<file path="config.mk">
export PLATFORM = asap7
export DESIGN_NAME = run_controller
export DESIGN_NICKNAME = d
export VERILOG_FILES = /design/src/rtl/run_controller.sv
export SDC_FILE = /design/constraint.sdc
export NUM_CORES = 1
export LEC_CHECK = 0
export ABC_CLOCK_PERIOD_IN_PS = 120
export BUFFER_PORTS_ARGS = -buffer_cell BUFx2_ASAP7_75t_R
export CORE_MARGIN = 1
export CORE_UTILIZATION = 32
export CORNER = BC
export CTS_CLUSTER_DIAMETER = 25
export DETAILED_ROUTE_END_ITERATION = 10
export PLACE_DENSITY = 0.79
export SLEW_MARGIN = 15
export SYNTH_ARGS = -nofsm -noshare
export SYNTH_HDL_FRONTEND = slang
export SYNTH_SLANG_ARGS = --single-unit
</file>
<file path="constraint.sdc">
# times in ps, capacitances in fF
create_clock -name clk -period 120 [get_ports clk]
set_input_delay 12 -clock clk [delete_from_list [all_inputs] [get_ports clk]]
set_output_delay 12 -clock clk [all_outputs]
set_load 3 [all_outputs]
</file>
<file path="src/rtl/run_controller.sv">
`default_nettype none
// ============================================================================
//  Module      : run_controller
//  Description : Run/halt/single-step sequencer driving the MIPS PC enable.
//                Optional statistics counters under `RUN_CTRL_STATS_EN.
//  Revision    : 1.0 - initial release
// ============================================================================
module run_controller #(
    parameter logic [31:0] PASS_CODE = 32'h0000_0022
) (
    input  logic        clk,
    input  logic        rst,
    input  logic        Syscall,
    input  logic [31:0] R1_out,
    input  logic        Go,
    input  logic        Step,
    output logic        pc_enable,
    output logic        halted,
    output logic        paused,
    output logic [31:0] instr_cnt,
    output logic [15:0] halt_cnt
);

    localparam logic [2:0] c_RUN    = 3'd0;
    localparam logic [2:0] c_HALT   = 3'd1;
    localparam logic [2:0] c_RESUME = 3'd2;
    localparam logic [2:0] c_PAUSE  = 3'd3;
    localparam logic [2:0] c_STEP   = 3'd4;

    logic       r_go_s1;
    logic       r_go_s2;
    logic       r_go_s3;
    logic       r_step_s1;
    logic       r_step_s2;
    logic [2:0] r_state;
    logic [2:0] w_next_state;
    logic       w_go_pulse;
    logic       w_hs;
    logic       w_pc_enable;

    // Go and Step are raw button levels; r_go_s3 only serves edge detection.
    always_ff @(posedge clk or posedge rst) begin
        if (rst) begin
            r_go_s1   <= 1'b0;
            r_go_s2   <= 1'b0;
            r_go_s3   <= 1'b0;
            r_step_s1 <= 1'b0;
            r_step_s2 <= 1'b0;
        end else begin
            r_go_s1   <= Go;
            r_go_s2   <= r_go_s1;
            r_go_s3   <= r_go_s2;
            r_step_s1 <= Step;
            r_step_s2 <= r_step_s1;
        end
    end

    assign w_go_pulse = r_go_s2 & ~r_go_s3;
    assign w_hs       = Syscall & (R1_out != PASS_CODE);

    always_ff @(posedge clk or posedge rst) begin
        if (rst) begin
            r_state <= c_RUN;
        end else begin
            r_state <= w_next_state;
        end
    end

    always_comb begin
        w_next_state = r_state;
        case (r_state)
            c_RUN, c_STEP: begin
                if (w_hs) begin
                    w_next_state = c_HALT;
                end else if (r_step_s2) begin
                    w_next_state = c_PAUSE;
                end else begin
                    w_next_state = c_RUN;
                end
            end
            c_HALT: begin
                if (w_go_pulse) begin
                    w_next_state = c_RESUME;
                end
            end
            // The syscall under the PC was already acknowledged by the halt.
            c_RESUME: begin
                w_next_state = r_step_s2 ? c_PAUSE : c_RUN;
            end
            c_PAUSE: begin
                if (w_go_pulse) begin
                    w_next_state = c_STEP;
                end
            end
            default: begin
                w_next_state = c_RUN;
            end
        endcase
    end

    always_comb begin
        w_pc_enable = 1'b0;
        case (r_state)
            c_RUN, c_STEP: w_pc_enable = ~w_hs;
            c_RESUME:      w_pc_enable = 1'b1;
            default:       w_pc_enable = 1'b0;
        endcase
    end

    assign pc_enable = w_pc_enable & ~rst;
    assign halted    = (r_state == c_HALT);
    assign paused    = (r_state == c_PAUSE);

`ifdef RUN_CTRL_STATS_EN
    logic [31:0] r_instr_cnt;
    logic [15:0] r_halt_cnt;
    logic        w_enter_halt;

    assign w_enter_halt = (r_state != c_HALT) && (w_next_state == c_HALT);

    always_ff @(posedge clk or posedge rst) begin
        if (rst) begin
            r_instr_cnt <= 32'd0;
            r_halt_cnt  <= 16'd0;
        end else begin
            if (w_pc_enable) begin
                r_instr_cnt <= r_instr_cnt + 32'd1;
            end
            if (w_enter_halt && (r_halt_cnt != 16'hFFFF)) begin
                r_halt_cnt <= r_halt_cnt + 16'd1;
            end
        end
    end

    assign instr_cnt = r_instr_cnt;
    assign halt_cnt  = r_halt_cnt;
`else
    assign instr_cnt = 32'd0;
    assign halt_cnt  = 16'd0;
`endif

endmodule
`default_nettype wire

</file>
==> impl_results.md, run 1 <==
* Synthesized cell area at 9.827 µm²
* Starting DRT DRC Count at 3
* Pin count of the biggest net entering global routing at 9
* Status: finished with violations
* # nets final at 192
* End-of-flow core utilization at 0.4750
* Synthesized instance count at 93
* Final instance area at 14.13 µm²
* Placeable Area at 29.74 µm²
* Std-Cell Rows at 20
* CP Capture Type: primary output
* CTS Buf Count at 3
* Failing checks: negative setup slack
* Avg Inst Size Synth at 0.1057 µm²
* Detail Placement HPWL at 207.6 µm
* Die Area at 56.87 µm²
* Minimum clock period at 155.7 ps
* PwrDens at 34150 nW/µm²
* Vias/cell at ~4.4
* Grt M3 use at 0.06230
* Diodes inserted at 0
* Worst Hold Class: in -> reg
* Die Height at 7.541 µm
* Routing usage on M2 at 0.07938
* Total Routed Length at 225 µm
* Hold Violations, Final at 0
* Global-route usage over all layers at 0.04536
* Slew @ Worst Pin at 48.68 ps
* Maximum VDD drop at between 0.015 and 0.02 V
* Gr busiest metal: M2
* Sink Count at 8
* Most frequent cells in the layout: TIELOx1, BUFx2, BUFx3
* Placed cells at 182
* Clock skew after layout at 1.100 ps
* H-tree depth at 1
* First-pass DRT Iterations at 2
* Clock latency on the worst-skew pair at 27 ps
* Synth-to-Final Area Change at 43.77%
* Share of post-route cells with drive strength above 1 at 0.3922
* Leading cell type in the layout, fill and taps excluded: TIELOx1
* I/O pins at 88
* Unrepaired setup endpoints after global routing: yes
* WP data arrival at 144 ps
* First-pass GRT wire length at 335 µm
* Slew Limit Fails at 0
* Synth cell types at 18
* Clk pin slew, worst setup/hold paths at 11 ps
* Largest cells by area after synthesis: BUFx2, DFFASRHQNx1, OR4x1
* Starting density of the core at 0.3304
* Fin crit share at 1.297
* CP startpoint kind: flop
* Ys Warns at 1
* CTS tree: done
* Multi-input logic area at 2.931 µm²
* FF+latch area at 3.033 µm²
* Number of filler cells placed in the layout at 192
* Root Buffer: BUFx2
* Worst Path Max Fanout at 2
* Non-Filler Instances at 193
* Port buffer count at 39
* Achievable Freq at 6.423 GHz
* Avg WL per Cell at 1.166 µm
* Pleak at around 0.0057 µW
* Max-Slew Margin vs Limit at 0.8479
* Die width at 7.541 µm
* Global route overflow at 0
* Crit Path Category: reg -> out
* Area leader, netlist: BUFx2
* M4 Resource Use GR at 0.03810
* Worst-case clock buffer depth at 2
* Dpl cell area at 13.05 µm²
* Sequential fraction of the synthesis area at 0.3086
* Post-route DRC at 0
* Yosys reg bits at 8
* Number of global-route vias before repair at 906
* Routed Antenna Nets at 0
* Max-Cap Viols at 0
* Data required, critical path at around 110 ps
* Final setup vio count at 6
* Global placer's final weighted congestion at 0.4590
* Fin worst setup slack at -35.70 ps
* Share of the synthesized area in the top cell type at 0.3561
* Via count at approximately 850
-- synth_stat cells --
cell and instances:
OA211x2 1, NOR2x1 1, NAND2x1 2, AOI211x1 1, INVx1 9, OR3x1 1
AND2x2 2, OR4x1 5, AO21x1 1, TIELOx1 1, OR5x1 4, AOI221x1 1
TIEHIx1 1, AND3x1 5, DFFASRHQNx1 8, BUFx2 48, OA22x2 1, AO221x1 1
-- critical path, stage by stage, from the launching register on --
cell	delay [ps]
DFFASRHQNx1	42
INVx1	10
OR3x1	23
AND2x2	15
AOI211x1	10
BUFx3	16
-- per-stage QoR --
step	hold WS, ps	TNS (ps)	setup WS [ps]	total power, µW
floorplan	2.028	-22.49	-12.50	318.5
global placement	13.06	-71.08	-29.99	353.9
detailed placement	13.13	-72.31	-30.22	354.1
CTS	6.876	-129.1	-37.32	469.4
global route	6.364	-151.3	-41.96	501.7
finish	7.856	-118.4	-35.70	482.5
-- logic make-up after synthesis --
logic type | share of synthesized area
buffers and inverters | 0.3961
AND/OR/NAND/NOR | 0.1973
flip-flops | 0.3086
AO/OA/AOI/OAI | 0.08902
other | 0.008902
-- repair_timing --
| item | CTS | global route |
|---|---|---|
| setup endpoints to repair | 6 | 6 |
| pin swaps | 4 | 0 |
| gates resized for setup | 6 | 1 |
| hold endpoints to repair | 10 | 0 |
| setup buffers | 2 | 1 |
| hold buffers | 5 | 0 |
-- state kept, by name, summed over array words and instances (netlist names) --
signal     count
r_state        3
r_go_s1        1
r_go_s2        1
r_go_s3        1
r_step_s1      1
r_step_s2      1
-- path summary, 6_finish.rpt --
path / endpoint / startpoint / slack [ps] / depth (start not counted)
worst min register to register: r_step_s2 / r_step_s1 / 32 / 1
max in group asynchronous: r_go_s1 / rst / 101 / 3
worst max register to register: r_state[1] / r_state[0] / -18 / 6
min in group asynchronous: r_state[1] / rst / 8 / 3
worst min-delay path: r_step_s1 / Step / 8 / 3
worst max-delay path: pc_enable / r_state[2] / -36 / 5
-- metal layers --
metal  vias to the layer above  wire [µm]
M4                          56         39
M7                           -          0
M1                         325          -
M6                           0          0
M2                         370         61
M5                           0         46
M3                         100         77
-- cell type report --
class	count	share of cell area
repair buffers	51	0.2776
tie cells	56	0.1734
flip-flops and latches	8	0.2147
well taps	40	0.08256
inverters	9	0.02890
clock buffers	3	0.01548
multi-input cells	26	0.2074
-- report_power, final --
group	total (µW)	switching [µW]	leakage, µW	internal (µW)
Sequential	121	13.4	0.000934	108
Combinational	297	145	0.00468	152
Clock	64.4	31.0	0.000130	33.4
(Power assumes the default switching activity.)
==> run 2, diff against run 1 <==
--- a/config.mk
+++ b/config.mk
@@ -5,14 +5,14 @@
 export SDC_FILE = /design/constraint.sdc
 export NUM_CORES = 1
 export LEC_CHECK = 0
-export ABC_CLOCK_PERIOD_IN_PS = 120
+export ABC_CLOCK_PERIOD_IN_PS = 160
 export BUFFER_PORTS_ARGS = -buffer_cell BUFx2_ASAP7_75t_R
 export CORE_MARGIN = 1
-export CORE_UTILIZATION = 32
+export CORE_UTILIZATION = 35
 export CORNER = BC
 export CTS_CLUSTER_DIAMETER = 25
 export DETAILED_ROUTE_END_ITERATION = 10
-export PLACE_DENSITY = 0.79
+export PLACE_DENSITY = 0.82
 export SLEW_MARGIN = 15
 export SYNTH_ARGS = -nofsm -noshare
 export SYNTH_HDL_FRONTEND = slang
==> constraint.sdc (replaced) <==
# times in ps, capacitances in fF
create_clock -name clk -period 160 [get_ports clk]
set_input_delay 16 -clock clk [delete_from_list [all_inputs] [get_ports clk]]
set_output_delay 16 -clock clk [all_outputs]
set_load 3 [all_outputs]
==> run 2 against run 1 <==
Net effect:
- the flow still finishes with violations (negative setup slack)
- clock power shrank 23%
- sequential power shrank 24%
- flip-flop and latch count is the same
- register-to-register slack gained 46 ps
- critical path type unchanged
- largest power group unchanged
- highest routed layer unchanged
==> impl_results.md, run 2 (synthesized netlist as in run 1, its figures left out) <==
* Clock skew after layout at 1.655 ps
* Min-Delay Path Depth at 3
* Switching share of total power at 0.4166
* Failing checks: negative setup slack
* First-pass DRT Iterations at 2
* Unrepaired setup endpoints after global routing: yes
* Fin crit share at 1.019
* Die Area at 53.26 µm²
* Total Routed Length at approximately 260 µm
* Placeable Area at 26.87 µm²
* PwrDens at 24200 nW/µm²
* CTS tree: done
* Die width at 7.298 µm
* Synth-to-Final Area Change at 38.57%
* Die Height at approximately 7.3 µm
* Global-route usage over all layers at 0.05620
* Top reg by flops: r_state
* Number of filler cells placed in the layout at 175
* Total power at 329.5 µW
* Detail Placement HPWL at 230.5 µm
* Multi-input logic area at about 2.8 µm²
* Fin worst setup slack at -3.088 ps
* Largest register FFs at 3
* Avg WL per Cell at 1.356 µm
* M4 routed WL at 43 µm
* Max-Cap Viols at 0
* End-of-flow core utilization at 0.5068
* Gate power share at 0.571
* Diodes inserted at 0
* First-pass GRT wire length at 376 µm
* Final setup vio count at 1
* Leading cell type in the layout, fill and taps excluded: TIELOx1
* Slew Limit Fails at 0
* Pin count of the biggest net entering global routing at 9
* Status: finished with violations
* Most frequent cells in the layout: TIELOx1, BUFx2, INVx1, DFFASRHQNx1, TIEHIx1
* CP Capture Type: primary output
* Achievable Freq at 6.132 GHz
* M2 Routed Length at 56 µm
* Root Buffer: BUFx2
* CP startpoint kind: flop
* CTS Buf Count at 3
* Reg2Reg Depth at 4
* Pleak at roughly 0.0054 µW
* Starting density of the core at 0.3657
* Worst Hold Class: in -> reg
* Sink Count at 8
* Clock share of power at 0.151
* Routed Antenna Nets at 0
* Max-Slew Margin vs Limit at 0.8459
* I/O pins at 88
* Post-route DRC at 0
* Share of post-route cells with drive strength above 1 at 0.3733
* H-tree depth at 1
* Data required, critical path at about 140 ps
* Routed length on M3 at roughly 110 µm
* Global placer's final weighted congestion at 0.5348
* Clk pin slew, worst setup/hold paths at around 11 ps
* Minimum clock period at 163.1 ps
* Power Internal at 192.3 µW
* Via count at 863
* Maximum VDD drop at 0.009915 V
* Dpl cell area at 12.82 µm²
* FF+latch area at approximately 3.0 µm²
* Sw power at 137.3 µW
* # nets final at 189
* Worst Path Max Fanout at 4
* Slew @ Worst Pin at 49.32 ps
* Vias/cell at 4.590
* Seq pwr share at 0.278
* Crit Path Category: reg -> out
* WP data arrival at around 150 ps
* Final instance area at 13.62 µm²
* Number of global-route vias before repair at 989
* Std-Cell Rows at 19
* Worst-case clock buffer depth at 2
* Clock latency on the worst-skew pair at 27 ps
* Starting DRT DRC Count at 6
* Port buffer count at 39
* Global route overflow at 0
* Hold Violations, Final at 0
* Worst hold slack at 10.58 ps
* Setup_tns at -3.088 ps
run 2: cell count changes in the layout (fill, tap and decap cells not counted), sizes merged:
cell / delta
BUF: -3
run 2: per-stage QoR:
stage	setup slack [ps]	cells
6_report	-3.088	188
5_1_grt	-8.962	188
4_1_cts	-2.434	188
3_5_place_dp	-3.122	178
3_3_place_gp	-0.9503	178
2_1_floorplan	18.58	147
run 2: path summary, 6_finish.rpt:
kind	end	slack, ps	startpoint
worst max register to register	r_state[1]	28	r_state[1]
max in group asynchronous	r_step_s1	137	rst
min in group asynchronous	r_go_s3	12	rst
worst min register to register	r_step_s2	30	r_step_s1
worst min-delay path	r_go_s1	11	Go
worst max-delay path	pc_enable	-3	r_state[0]
run 2: what timing repair did:
item | in CTS | in global routing
resized for setup | 2 | 1
setup buffers | 2 | 0
hold buffers | 5 | 0
pin swaps | 1 | 0
endpoints found under the hold margin | 10 | 0
endpoints found under the setup margin | 1 | 2
run 2: per-layer routing:
metal,GRT usage,up-vias,share of wire
M7,0,-,0
M5,0.04817,0,0.19
M3,0.1153,98,0.42
M6,0,0,0
M2,0.07557,390,0.22
M4,0.04062,56,0.17
M1,-,319,-
run 2: cell type report:
class,instances,share of cell area
tie cells,56,0.1799
inverters,9,0.02998
well taps,38,0.08137
clock buffers,3,0.01606
repair buffers,48,0.2634
flip-flops and latches,8,0.2227
multi-input cells,26,0.2066
run 2: power by group through the flow:
stage	Clock [µW]	Sequential [µW]	Combinational, µW
final	49.8	91.6	188
after global placement	0	90.9	164
after detailed placement	0	91.4	166
after global routing	54.1	92.6	195
after floorplan	0	91.3	148
after CTS	49.7	91.2	184
run 2: critical path, stage by stage, from the launching register on:
cell,delay (ps)
DFFASRHQNx1,45
INVx2,11
OR3x1,22
AND2x2,15
AOI211x1,10
BUFx3,16
